`src/rtl/imem_loader.sv`:
```
// Boot loader: byte stream -> little-endian words -> imem write port.
// Optional trailing XOR checksum byte via IMEM_LOADER_CHECKSUM_EN.
module imem_loader #(
    parameter int WIDTH = 32,
    parameter int DEPTH = 256,
    parameter int AW    = $clog2(DEPTH)
) (
    input  logic             clk,
    input  logic             rst,
    input  logic             start_i,
    input  logic             rx_valid_i,
    input  logic [7:0]       rx_data_i,
    output logic             rx_ready_o,
    output logic             imem_we_o,
    output logic [AW-1:0]    imem_waddr_o,
    output logic [WIDTH-1:0] imem_wdata_o,
    output logic             cpu_hold_o,
    output logic             busy_o,
    output logic             done_o,
    output logic             err_o
);

`ifdef IMEM_LOADER_CHECKSUM_EN
    typedef enum logic [2:0] {IDLE, LEN0, LEN1, DATA, CHK, DONE} state_t;
`else
    typedef enum logic [2:0] {IDLE, LEN0, LEN1, DATA, DONE} state_t;
`endif

    state_t           state, state_n;
    logic [7:0]       len_lo;
    logic [15:0]      len_q;
    logic [15:0]      len_n;
    logic [1:0]       byte_cnt;
    logic [WIDTH-1:0] word_buf;
    logic [WIDTH-1:0] word_nxt;
    logic [AW-1:0]    word_cnt;
    logic             accept;
    logic             restart;
    logic             last_word;
    logic             ready_n;
    logic             done_n;
    logic             err_n;
    logic             hold_n;
`ifdef IMEM_LOADER_CHECKSUM_EN
    logic [7:0]       csum;
`endif

    assign accept    = rx_valid_i && rx_ready_o;
    assign restart   = start_i && (state == IDLE || state == DONE);
    assign len_n     = {rx_data_i, len_lo};
    assign last_word = (32'(word_cnt) == 32'(len_q) - 32'd1);

    always_comb begin
        word_nxt = word_buf;
        word_nxt[{byte_cnt, 3'b000} +: 8] = rx_data_i;
    end

    always_comb begin
        state_n = state;
        done_n  = done_o;
        err_n   = err_o;
        hold_n  = cpu_hold_o;
        unique case (state)
            IDLE: if (start_i) state_n = LEN0;
            LEN0: if (accept) state_n = LEN1;
            LEN1: if (accept) begin
                if (len_n == 16'd0) begin
                    state_n = DONE;
                    done_n  = 1'b1;
                    err_n   = 1'b0;
                    hold_n  = 1'b0;
                end else if (32'(len_n) > DEPTH) begin
                    state_n = DONE;
                    done_n  = 1'b1;
                    err_n   = 1'b1;
                    hold_n  = 1'b1;
                end else begin
                    state_n = DATA;
                end
            end
            DATA: if (accept && byte_cnt == 2'd3 && last_word) begin
`ifdef IMEM_LOADER_CHECKSUM_EN
                state_n = CHK;
`else
                state_n = DONE;
                done_n  = 1'b1;
                err_n   = 1'b0;
                hold_n  = 1'b0;
`endif
            end
`ifdef IMEM_LOADER_CHECKSUM_EN
            CHK: if (accept) begin
                state_n = DONE;
                done_n  = 1'b1;
                err_n   = (rx_data_i != csum);
                hold_n  = (rx_data_i != csum);
            end
`endif
            DONE: if (start_i) begin
                state_n = LEN0;
                done_n  = 1'b0;
                err_n   = 1'b0;
                hold_n  = 1'b1;
            end
            default: state_n = IDLE;
        endcase
`ifdef IMEM_LOADER_CHECKSUM_EN
        ready_n = (state_n == LEN0) || (state_n == LEN1) ||
                  (state_n == DATA) || (state_n == CHK);
`else
        ready_n = (state_n == LEN0) || (state_n == LEN1) ||
                  (state_n == DATA);
`endif
    end

    always_ff @(posedge clk) begin
        if (rst) begin
            state        <= IDLE;
            rx_ready_o   <= 1'b0;
            busy_o       <= 1'b0;
            done_o       <= 1'b0;
            err_o        <= 1'b0;
            cpu_hold_o   <= 1'b1;
            imem_we_o    <= 1'b0;
            imem_waddr_o <= '0;
            imem_wdata_o <= '0;
            len_lo       <= '0;
            len_q        <= '0;
            byte_cnt     <= '0;
            word_buf     <= '0;
            word_cnt     <= '0;
`ifdef IMEM_LOADER_CHECKSUM_EN
            csum         <= '0;
`endif
        end else begin
            state      <= state_n;
            rx_ready_o <= ready_n;
            busy_o     <= ready_n;
            done_o     <= done_n;
            err_o      <= err_n;
            cpu_hold_o <= hold_n;
            imem_we_o  <= 1'b0;
            if (restart) begin
                byte_cnt <= '0;
                word_cnt <= '0;
`ifdef IMEM_LOADER_CHECKSUM_EN
                csum     <= '0;
`endif
            end
            if (state == LEN0 && accept) len_lo <= rx_data_i;
            if (state == LEN1 && accept) len_q <= len_n;
            // Write issues the cycle after the 4th byte, using the merged word.
            if (state == DATA && accept) begin
                byte_cnt <= byte_cnt + 2'd1;
                word_buf <= word_nxt;
`ifdef IMEM_LOADER_CHECKSUM_EN
                csum     <= csum ^ rx_data_i;
`endif
                if (byte_cnt == 2'd3) begin
                    imem_we_o    <= 1'b1;
                    imem_waddr_o <= word_cnt;
                    imem_wdata_o <= word_nxt;
                    word_cnt     <= word_cnt + 1'b1;
                end
            end
        end
    end

endmodule

```
`config.mk`:
```
export PLATFORM = asap7
export DESIGN_NAME = imem_loader
export DESIGN_NICKNAME = d
export VERILOG_FILES = /design/src/rtl/imem_loader.sv
export SDC_FILE = /design/constraint.sdc
export NUM_CORES = 1
export LEC_CHECK = 0
export BUFFER_PORTS_ARGS = -buffer_cell BUFx4_ASAP7_75t_R
export CAP_MARGIN = 0
export CORE_MARGIN = 2
export CORE_UTILIZATION = 60
export CORNER = BC
export DETAILED_ROUTE_END_ITERATION = 16
export PLACE_DENSITY = 0.94
export SYNTH_ARGS = -nofsm -noshare
export SYNTH_HDL_FRONTEND = slang
export SYNTH_SLANG_ARGS = --single-unit
```
`constraint.sdc`:
```
# times in ps, capacitances in fF
create_clock -name clk -period 450 [get_ports clk]
set_input_delay 67.5 -clock clk [delete_from_list [all_inputs] [get_ports clk]]
set_output_delay 67.5 -clock clk [all_outputs]
set_load 1 [all_outputs]
```
==> key figures, run 1 <==
Routing
  • Wirelength, routed: 1240 um
  • Initial DRC Count: 163
  • Remaining DRCs: 0
  • Via Count: 4,512
  • Vias per cell: 7.22
  • Detailed Routing Iterations Pass 1: 4
  • Wire length per cell: 1.98 um
  • Antenna viol nets, final: 0

Synth
  • Top_reg_cell synth: DFFHQNx1
  • Syn Std Cell Area: 68.5 sq um
  • Sequential area share after synthesis: 0.451
  • Number of synthesized register bits: 106
  • Mapped Cells: 513
  • Yosys Warn Count: 1
  • Top cells by area, synth: DFFHQNx1, OA211x2, NAND2x1
  • Syn avg cell area: 0.133 sq um
  • Distinct cell type count after synthesis: 31
  • Synthesized Nets: 525
  • Synth top area share: 0.451
  • Synth top cells by count: DFFHQNx1, NAND2x1, INVx1
  • Count leader, synth: DFFHQNx1
  • Largest area contributor in the netlist: DFFHQNx1
  • Post-synthesis async set-or-reset flop share: 0

Worst setup path
  • Largest delay share family, worst path: simple AND/OR/NAND/NOR gates
  • Crit Path Max Fanout: 19
  • Worst Setup SP: state[2]
  • Setup crit end kind: flop
  • Crit path required time: 491 ps
  • CP dominant cell by count: OR2x2
  • R2R setup slack: 162 ps
  • R2R cell count: 8
  • Crit-path cells: INVx1 > OR5x1 > OR2x2 > BUFx3 > OR3x1 > OR2x2 > NAND2x1 > AND3x1
  • Setup crit start kind: flop
  • Buf+Inv Stages, Crit Path: 2
  • Critical path type: reg2reg
  • Worst r2r dst: word_cnt[3]
  • Slowest cell on the critical path: DFFHQNx1
  • Arrival time worst endpoint: 330 ps
  • CP peak stage delay: 51 ps
  • RR Startpoint: state[2]

Place
  • Final Wtd Congestion: 0.547
  • Worst slack at placement: 131 ps
  • HPWL after DPL: 898 um
  • PortBufs: 57

STA
  • Final Cycle Share: 0.641
  • Final setup violation count: 0
  • Worst Slack Setup Final: 162 ps
  • Final hold vios: 0
  • Fmax: 3.47 GHz
  • Max-slew violations: 0
  • Min Tclk post-route: 288 ps
  • RSZ-0062 raised after global routing: false
  • Slew @ Worst Pin: 179 ps
  • Setup tns final: 0 ps
  • Minimum hold slack: 35.8 ps
  • Final Skew: 5.51 ps
  • Rel. slew slack: 0.441

Floorplan
  • Die W: 14.7 um
  • Site row count: 38
  • Initial core utilization: 0.631
  • Vert. Die Dim: 14.7 um
  • Die area: 216 sq um
  • Core area: 109 sq um
  • # IOs: 58

Final layout
  • Share of cells above drive strength 1: 0.321
  • Layout Utilization: 0.692
  • Multi-input gate area: 31.7 sq um
  • FF/Latch Area: 30.9 sq um
  • Fill cells: 529
  • Nets: 557
  • Area growth syn-to-layout: 9.80%
  • # diodes: 0

Worst hold path
  • Worst Hold Path EP: done_o
  • Hold_sp: start_i
  • Worst hold path class: in2reg
  • Hold path depth: 3

Clock tree
  • Reg clk slew, reported paths: 35 ps
  • # H-tree levels: 3
  • Total setup buffers inserted after CTS: 0
  • CTS Sinks: 106
  • Skew-Pair Late Insertion Delay: 52 ps
  • CTS max path bufs: 2
  • Clock buffer count from CTS: 9
  • TritonCTS clock tree: built
  • Root buf cell: BUFx2
  • Post-CTS Hold Fix Bufs: 0
  • Post-cts resize count: 0

Outcome
  • Outcome: finished, final reports clean

Global route
  • Tot GR Track Use: 0.0696
  • Largest net degree at the start of global routing: 49
  • Vias in the first global route: 4,004
  • First-pass GRT wire length: 1980 um
  • Total gr overflow: 0

Pwr
  • Max IR drop VDD: 3.66 mV
  • Power per cell area: 7630 mW/mm^2
  • Leakage: 0.0489 uW

Flow run
  • Max-cap violations: 0
==> worst max-delay path by stage <==
stage / depth (start not counted) / slack [ps] / endpoint
floorplan: 10 / 173 / word_cnt[7]
global placement: 9 / 137 / word_cnt[3]
detailed placement: 9 / 131 / word_cnt[3]
CTS: 8 / 164 / word_cnt[3]
global route: 8 / 154 / word_cnt[3]
finish: 8 / 162 / word_cnt[3]
==> cell families after synthesis <==
kind of cell / synth area share
AND/OR/NAND/NOR: 0.203
AO/OA/AOI/OAI: 0.228
buffers and inverters: 0.0860
flip-flops: 0.451
XOR/XNOR: 0.0307
==> worst reg2reg max path: stages, from the launching register on <==
cell and delay [ps]:
DFFHQNx1 51, INVx1 15, OR5x1 41, OR2x2 45, BUFx3 45, OR3x1 33, OR2x2 22, NAND2x1 8
AND3x1 19
==> routing by layer <==
layer	track usage	vias up	routed length [um]
M1	-	1779	-
M2	0.159	2409	471
M3	0.135	286	594
M4	0.0249	38	133
M5	0.0204	0	36
M6	0	0	0
M7	0	-	0
==> where the power goes <==
part	total, uW	internal, uW	switching [uW]
Sequential	360	357	2.51
Clock	171	53.6	117
Combinational	43.0	18.8	24.2
==> final cells by class <==
class / instances / area share
Clock buffer: 12 / 0.0138
Tap cell: 76 / 0.0295
Timing Repair Buffer: 60 / 0.0809
Clock inverter: 3 / 0.00388
Inverter: 68 / 0.0396
Sequential cell: 106 / 0.411
Multi-Input combinational cell: 300 / 0.421
==> cell usage in the layout, fill, tap and decap left out, types with 11 or more instances in the layout <==
cell | Yosys | layout
AND3x1 | 17 | 17
AO21x1 | 29 | 29
AOI21x1 | 18 | 18
BUFx2 | 38 | 11
BUFx4 | 0 | 57
DFFHQNx1 | 106 | 106
INVx1 | 68 | 68
NAND2x1 | 74 | 74
NOR2x1 | 18 | 18
OA211x2 | 67 | 67
OR3x1 | 11 | 11
==> stage by stage <==
step           total power (uW)  std cells  cell area [sq um]
3_5_place_dp                417        610               73.8
3_3_place_gp                416        610               73.8
6_report                    574        625               75.2
4_1_cts                     574        625               75.2
5_1_grt                     584        625               75.2
2_1_floorplan               408        513               68.5
==> state kept, by name (all words and copies together), names as in the netlist <==
name / count
cpu_hold_o: 1
done_o: 1
word_cnt: 8
imem_waddr_o: 8
err_o: 1
imem_we_o: 1
byte_cnt: 2
len_lo: 8
busy_o: 1
state: 3
imem_wdata_o: 32
word_buf: 24
len_q: 16
Note: power is estimated with default switching activity, not from simulation.
==> run 2: changes to the inputs <==
--- a/config.mk
+++ b/config.mk
@@ -5,13 +5,14 @@
 export SDC_FILE = /design/constraint.sdc
 export NUM_CORES = 1
 export LEC_CHECK = 0
+export ABC_AREA = 1
 export BUFFER_PORTS_ARGS = -buffer_cell BUFx4_ASAP7_75t_R
 export CAP_MARGIN = 0
 export CORE_MARGIN = 2
-export CORE_UTILIZATION = 60
+export CORE_UTILIZATION = 54
 export CORNER = BC
 export DETAILED_ROUTE_END_ITERATION = 16
-export PLACE_DENSITY = 0.94
+export PLACE_DENSITY = 0.89
 export SYNTH_ARGS = -nofsm -noshare
 export SYNTH_HDL_FRONTEND = slang
 export SYNTH_SLANG_ARGS = --single-unit
==> constraint.sdc (replaced) <==
# times in ps, capacitances in fF
create_clock -name clk -period 240 [get_ports clk]
set_input_delay 36 -clock clk [delete_from_list [all_inputs] [get_ports clk]]
set_output_delay 36 -clock clk [all_outputs]
set_load 1 [all_outputs]
==> run 2 against run 1 <==
Net effect: register-to-register slack got worse by 160 ps; hold slack worse by 30 ps; sequential share of layout area fell by 8.6 points; clock power increased to 2.6 times the previous value; via count is 30% higher; total power increased by 120%; sequential cell count stayed put; critical endpoint is now err_o; highest routed layer unchanged.
==> key figures, run 2 <==
Place
  • Final Wtd Congestion: 0.565 (+3.2%)
  • PortBufs: 57 (unchanged)
  • Area of placed instances: 90.7 sq um (+23%)
  • HPWL after DPL: 1260 um (+40%)

Synth
  • Sequential area share after synthesis: 0.374 (-0.0777)
  • Syn Std Cell Area: 82.7 sq um (+21%)
  • Synth top cells by count: INVx1, DFFHQNx1, AO21x1
  • Largest area contributor in the netlist: DFFHQNx1
  • Number of synthesized register bits: 106 (unchanged)
  • Mapped Cells: 682 (+33%)
  • Synthesized Nets: 694 (+32%)
  • Synth top area share: 0.374 (-0.0777)
  • Post-synthesis async set-or-reset flop share: 0 (unchanged)
  • Yosys Warn Count: 1 (unchanged)
  • Count leader, synth: INVx1
  • Syn avg cell area: 0.121 sq um (-9.1%)
  • Top cells by area, synth: DFFHQNx1, AO21x1, OA21x2
  • Distinct cell type count after synthesis: 31 (unchanged)
  • Top_reg_cell synth: DFFHQNx1

Worst setup path
  • CP peak stage delay: 48 ps (-3 ps)
  • R2R setup slack: 2 ps (-159 ps)
  • R2R cell count: 12 (+4)
  • Buf+Inv Stages, Crit Path: 1 (-1)
  • Largest delay share family, worst path: simple AND/OR/NAND/NOR gates
  • Worst r2r dst: err_o
  • Worst setup endpoint: err_o
  • RR Startpoint: len_q[1]
  • Worst Setup SP: len_q[1]
  • Crit Path Max Fanout: 5 (-14)
  • Slowest cell on the critical path: DFFHQNx1
  • Crit path required time: 278 ps (-214 ps)
  • Critical path type: reg2reg
  • Setup crit start kind: flop
  • Setup crit end kind: flop
  • Levels on crit path: 12 (+4)
  • Arrival time worst endpoint: 276 ps (-54 ps)
  • Crit-path cells: NAND2x2 > NOR2x2 > NAND2x2 > NOR2x2 > XOR2x2 > NAND2x1 > NOR2x1 > NAND2x1 > OAI21x1 > BUFx6f > NAND3x1 > AOI21x1

Floorplan
  • Site row count: 45 (+18%)
  • Core area: 150 sq um (+38%)
  • Initial core utilization: 0.553 (-0.0776)
  • # IOs: 58 (unchanged)
  • Die area: 268 sq um (+24%)
  • Die W: 16.4 um (+12%)
  • Vert. Die Dim: 16.4 um (+12%)

Clock tree
  • # H-tree levels: 3 (unchanged)
  • Root buf cell: BUFx4
  • Clock buffer count from CTS: 9 (unchanged)
  • CTS max path bufs: 2 (unchanged)
  • Reg clk slew, reported paths: 26 ps (-10 ps)
  • CTS Sinks: 106 (unchanged)
  • Skew-Pair Late Insertion Delay: 52 ps (about the same)
  • TritonCTS clock tree: built

Final layout
  • Biggest register: imem_wdata_o
  • Nets: 770 (+38%)
  • Share of cells above drive strength 1: 0.321 (+0.000518)
  • Area growth syn-to-layout: 15.0%
  • Biggest regs: imem_wdata_o (32), word_buf (24), len_q (16)
  • Fill cells: 658 (+24%)
  • Layout Utilization: 0.636 (-0.0563)
  • # diodes: 0 (unchanged)
  • Most common cell after layout, fill and taps aside: INVx1
  • Final Instance Area: 95.1 sq um (+27%)
  • Most frequent cells in the layout: INVx1, DFFHQNx1, AO21x1, BUFx4, OA21x2
  • FF/Latch Area: 30.9 sq um (about the same)
  • Max reg flops: 32 (unchanged)
  • Multi-input gate area: 44.4 sq um (+40%)

STA
  • Final setup violation count: 0 (unchanged)
  • Final Cycle Share: 0.991 (+0.350)
  • Max-slew violations: 0 (unchanged)
  • Final Skew: 4.55 ps (-0.962 ps)
  • Slew @ Worst Pin: 77.3 ps (-102 ps)
  • Fmax: 4.20 GHz (+21%)
  • Min Tclk post-route: 238 ps (-50.6 ps)
  • Rel. slew slack: 0.759 (+0.318)
  • Final hold vios: 0 (unchanged)

Routing
  • Antenna viol nets, final: 0 (unchanged)
  • Detailed Routing Iterations Pass 1: 4 (unchanged)
  • Wirelength, routed: 1650 um (+34%)
  • Initial DRC Count: 131 (-20%)
  • Vias per cell: 6.86 (-5.0%)
  • Wire length per cell: 1.94 um (-2.0%)
  • Remaining DRCs: 0 (unchanged)
  • Via Count: 5,851 (+30%)

Pwr
  • Max IR drop VDD: 5.54 mV (+51%)
  • Total Power: 1240 uW (+120%)
  • Power per cell area: 13,100 mW/mm^2 (+72%)
  • Leakage: 0.0679 uW (+39%)

Global route
  • Total gr overflow: 0 (unchanged)
  • Tot GR Track Use: 0.0732 (+0.00360)
  • First-pass GRT wire length: 2600 um (+31%)
  • Vias in the first global route: 5,491 (+37%)
  • Largest net degree at the start of global routing: 40 (-18%)

Worst hold path
  • Worst hold path class: in2reg

Outcome
  • Outcome: finished, final reports clean

Flow run
  • Max-cap violations: 0 (unchanged)
[run 2: cell count changes in the layout (fill, tap and decap cells not counted), sizes merged, moves of 8 or more]
cell,before,now
NAND3,1,11
NAND2,74,58
NOR2,19,54
OA211,67,12
INV,71,123
BUF,72,111
AND2,4,16
AND3,17,32
AO21,29,81
AOI21,18,44
OR3,12,0
OAI21,5,13
OA21,6,60
[run 2: power breakdown]
group          switching, uW  internal [uW]  total, uW
Combinational           71.2           55.6        127
Clock                    243            200        443
Sequential              5.51            670        675
[run 2: cells by family (layout without fill, tap and decap cells)]
kind of cell | after synthesis | in the layout | share of synthesized area
buffers and inverters | 153 | 234 | 0.0959
DFF | 106 | 106 | 0.374
AOI/OAI and AO/OA | 215 | 215 | 0.267
and+or+nand+nor | 190 | 190 | 0.229
xor gates and xnor gates | 18 | 18 | 0.0351
[run 2: layer usage]
metal / vias to the layer above / track usage / routed length, um
M3: 297 / 0.162 / 876
M1: 2348 / - / -
M2: 3159 / 0.151 / 578
M5: 0 / 0.0151 / 43
M4: 47 / 0.0242 / 154
M7: - / 0 / 0
M6: 0 / 0 / 0
[run 2: final cells by class]
class                      count  share of cell area
tap                           90              0.0276
multi-input combinational    423               0.466
inverter                     119              0.0553
clock inverter                 4             0.00475
sequential                   106               0.325
timing repair buffer          99               0.103
clock buffer                  12              0.0179
[run 2: stage by stage]
stage,std cells,worst slack [ps],hold slack [ps],setup TNS (ps)
after floorplan,682,5.15,35.1,0
after global placement,819,5.28,35.8,0
after detailed placement,819,1.13,36.2,0
after CTS,835,0.466,6.22,0
after global routing,853,-4.56,4.64,-17.0
final,853,2.09,5.93,0
[run 2: worst min-delay path, stage by stage]
cell and delay [ps]:
BUFx4 17, AO21x1 12, AOI21x1 6
[run 2: repair_timing]
item	CTS	global route
setup buffers	0	19
setup endpoints to repair	1	6
gates resized for setup	0	11
hold buffers	0	0
pin swaps	1	23
[run 2: worst min-delay path by stage]
stage | startpoint | to | slack, ps | cells after the start
2_1_floorplan | word_buf[12] | word_buf[12] | 35 | 1
3_3_place_gp | word_buf[13] | word_buf[13] | 36 | 1
3_5_place_dp | word_buf[14] | word_buf[14] | 36 | 1
4_1_cts | rst | imem_waddr_o[7] | 6 | 3
5_1_grt | rst | imem_waddr_o[7] | 5 | 3
6_report | rst | imem_waddr_o[7] | 6 | 3
==> run 3: changes to the inputs <==
--- a/config.mk
+++ b/config.mk
@@ -5,11 +5,10 @@
 export SDC_FILE = /design/constraint.sdc
 export NUM_CORES = 1
 export LEC_CHECK = 0
-export ABC_AREA = 1
 export BUFFER_PORTS_ARGS = -buffer_cell BUFx4_ASAP7_75t_R
-export CAP_MARGIN = 0
+export CORE_ASPECT_RATIO = 1.2
 export CORE_MARGIN = 2
-export CORE_UTILIZATION = 54
+export CORE_UTILIZATION = 53
 export CORNER = BC
 export DETAILED_ROUTE_END_ITERATION = 16
 export PLACE_DENSITY = 0.89
==> run 3 against run 2 <==
Net effect: die area shrank 12%; global-route usage shrank 0.91 points; final cell count shrank 21%; non-clock buffer count shrank 9; count of clock-buffer cells in the layout grew 2; via count shrank 22%; sequential share of layout area grew 6.2 points; the run now ends with setup timing unresolved; largest power group unchanged; final area shrank 16%; clock skew shrank 0.61 ps; total power grew 0.85%; hold slack gained 1.3 ps; sequential power is essentially flat.
==> key figures, run 3 (synthesis results as in run 1) <==
STA
  • Final hold vios: 0 (unchanged)
  • Worst Slack Setup Final: -12.0 ps (-14.0 ps)
  • Setup tns final: -33.2 ps (-33.2 ps)
  • Slew @ Worst Pin: 109 ps (+31.9 ps)
  • Final Skew: 3.94 ps (-0.606 ps)
  • Min Tclk post-route: 252 ps (+14.0 ps)
  • Max-slew violations: 0 (unchanged)
  • Final setup violation count: 6 (+6)
  • Fmax: 3.97 GHz (-5.6%)
  • Rel. slew slack: 0.659 (-0.0997)
  • RSZ-0062 raised after global routing: true
  • Final Cycle Share: 1.05 (+0.0585)

Pwr
  • Net Sw Power: 279 uW (-13%)
  • Logic gate share of total power: 0.068 (-0.034)
  • P_int: 976 uW (+5.5%)
  • Clock Power Share: 0.396 (+0.040)
  • Switching share of power: 0.222 (-0.0345)
  • Max IR drop VDD: 6.35 mV (+15%)
  • Leakage: 0.0550 uW (-19%)
  • Power per cell area: 15,700 mW/mm^2 (+20%)
  • Reg power frac: 0.536 (-0.006)

Routing
  • Wirelength, routed: 1240 um (-25%)
  • M2 wire length: 463 um (-20%)
  • Via Count: 4,559 (-22%)
  • Antenna viol nets, final: 0 (unchanged)
  • Remaining DRCs: 0 (unchanged)
  • M3 wire len: 621 um (-29%)
  • Vias per cell: 6.80 (-0.80%)
  • Detailed Routing Iterations Pass 1: 4 (unchanged)
  • M4 routed WL: 114 um (-26%)
  • Initial DRC Count: 139 (+6.1%)
  • Wire length per cell: 1.85 um (-4.7%)

Clock tree
  • Root buf cell: BUFx4
  • CTS max path bufs: 2 (unchanged)
  • Reg clk slew, reported paths: 23 ps (-2 ps)
  • TritonCTS clock tree: built
  • # H-tree levels: 3 (unchanged)
  • Clock buffer count from CTS: 9 (unchanged)
  • CTS Sinks: 106 (unchanged)
  • Skew-Pair Late Insertion Delay: 50 ps (-2 ps)

Final layout
  • Area growth syn-to-layout: 16.5%
  • Biggest register: imem_wdata_o
  • Most frequent cells in the layout: DFFHQNx1, NAND2x1, INVx1, OA211x2, BUFx4
  • Biggest regs: imem_wdata_o (32), word_buf (24), len_q (16)
  • Max reg flops: 32 (unchanged)
  • # diodes: 0 (unchanged)
  • Layout Utilization: 0.636 (about the same)
  • Share of cells above drive strength 1: 0.360 (+0.0392)
  • Nets: 587 (-24%)
  • Most common cell after layout, fill and taps aside: DFFHQNx1

Outcome
  • Failing checks: setup timing
  • Outcome: finished, violations left

Worst hold path
  • Hold path depth: 3 (unchanged)
  • Worst hold path class: in2reg

Global route
  • Tot GR Track Use: 0.0641 (-0.00913)
  • Largest net degree at the start of global routing: 51 (+28%)
  • Total gr overflow: 0 (unchanged)
  • First-pass GRT wire length: 2040 um (-22%)
  • Vias in the first global route: 4,251 (-23%)

Place
  • PortBufs: 57 (unchanged)
  • Final Wtd Congestion: 0.552 (-2.4%)
  • HPWL after DPL: 931 um (-26%)

Worst setup path
  • Setup crit end kind: flop
  • Slowest cell on the critical path: DFFHQNx1
  • Arrival time worst endpoint: 291 ps (+15 ps)
  • Levels on crit path: 9 (-3)
  • Crit Path Max Fanout: 3 (-2)
  • Largest delay share family, worst path: simple AND/OR/NAND/NOR gates
  • R2R cell count: 9 (-3)
  • Crit-path cells: BUFx3 > XOR2x2 > XNOR2x2 > AO21x1 > OR4x1 > OR5x1 > OR4x1 > OA211x2 > NOR2x2
  • Buf+Inv Stages, Crit Path: 1 (unchanged)
  • Setup crit start kind: flop
  • CP dominant cell by count: OR4x1
  • Critical path type: reg2reg
  • Crit path required time: 279 ps (about the same)
  • CP peak stage delay: 42 ps (-6 ps)

Floorplan
  • Vert. Die Dim: 16.5 um (+0.45%)
  • Die W: 14.4 um (-12%)
  • # IOs: 58 (unchanged)
  • Site row count: 45 (unchanged)
  • Initial core utilization: 0.546 (-0.00655)
  • Core area: 125 sq um (-16%)
  • Die area: 236 sq um (-12%)

Flow run
  • Max-cap violations: 0 (unchanged)
run 3: per-layer routing:
metal | share of wire | global-route usage
M2 | 0.37 | 0.140
M3 | 0.50 | 0.135
M4 | 0.092 | 0.0164
M5 | 0.031 | 0.0180
M6 | 0 | 0
M7 | 0 | 0
run 3: layout make-up:
cell class                 instances  area [sq um]
fill                             583          45.6
multi-input combinational        300          31.9
sequential                       106          30.9
timing repair buffer              90          8.82
inverter                          68          2.97
tap                               90          2.62
clock buffer                      14          2.33
clock inverter                     2         0.219
run 3: worst register-to-register path: stages, from the launching register on:
cell      delay [ps]
DFFHQNx1          42
BUFx3             17
XOR2x2            25
XNOR2x2           24
AO21x1            16
OR4x1             25
OR5x1             32
OR4x1             25
OA211x2           29
NOR2x2             7
run 3: final timing paths:
path | startpoint | endpoint | slack (ps)
setup reg to reg | len_q[2] | state[2] | -12
setup / recovery | len_q[2] | state[2] | -12
hold / removal | start_i | done_o | 7
hold reg to reg | imem_wdata_o[10] | imem_wdata_o[10] | 36
run 3: repair_timing:
item                                    in CTS  in global routing
endpoints found under the setup margin       6                  6
pin swaps                                    2                  0
resized for setup                            1                  0
setup buffers                                0                  0
hold buffers                                 0                  0
run 3: power by group through the flow:
stage	registers (uW)	logic, uW	clock network [uW]
4_1_cts	673	85.3	498
6_report	673	85.4	497
3_3_place_gp	700	83.9	0
3_5_place_dp	700	84.9	0
5_1_grt	673	89.3	516
2_1_floorplan	700	63.8	0
run 3: stage by stage:
step	hold slack [ps]	setup slack, ps	std cells	power, uW	cell area, sq um
4_1_cts	6.92	-11.4	670	1260	79.7
5_1_grt	6.70	-17.9	670	1280	79.7
3_5_place_dp	36.2	-10.7	654	785	77.1
3_3_place_gp	36.1	-7.22	654	784	77.1
6_report	7.22	-12.0	670	1260	79.7
2_1_floorplan	35.1	-18.8	513	764	68.7
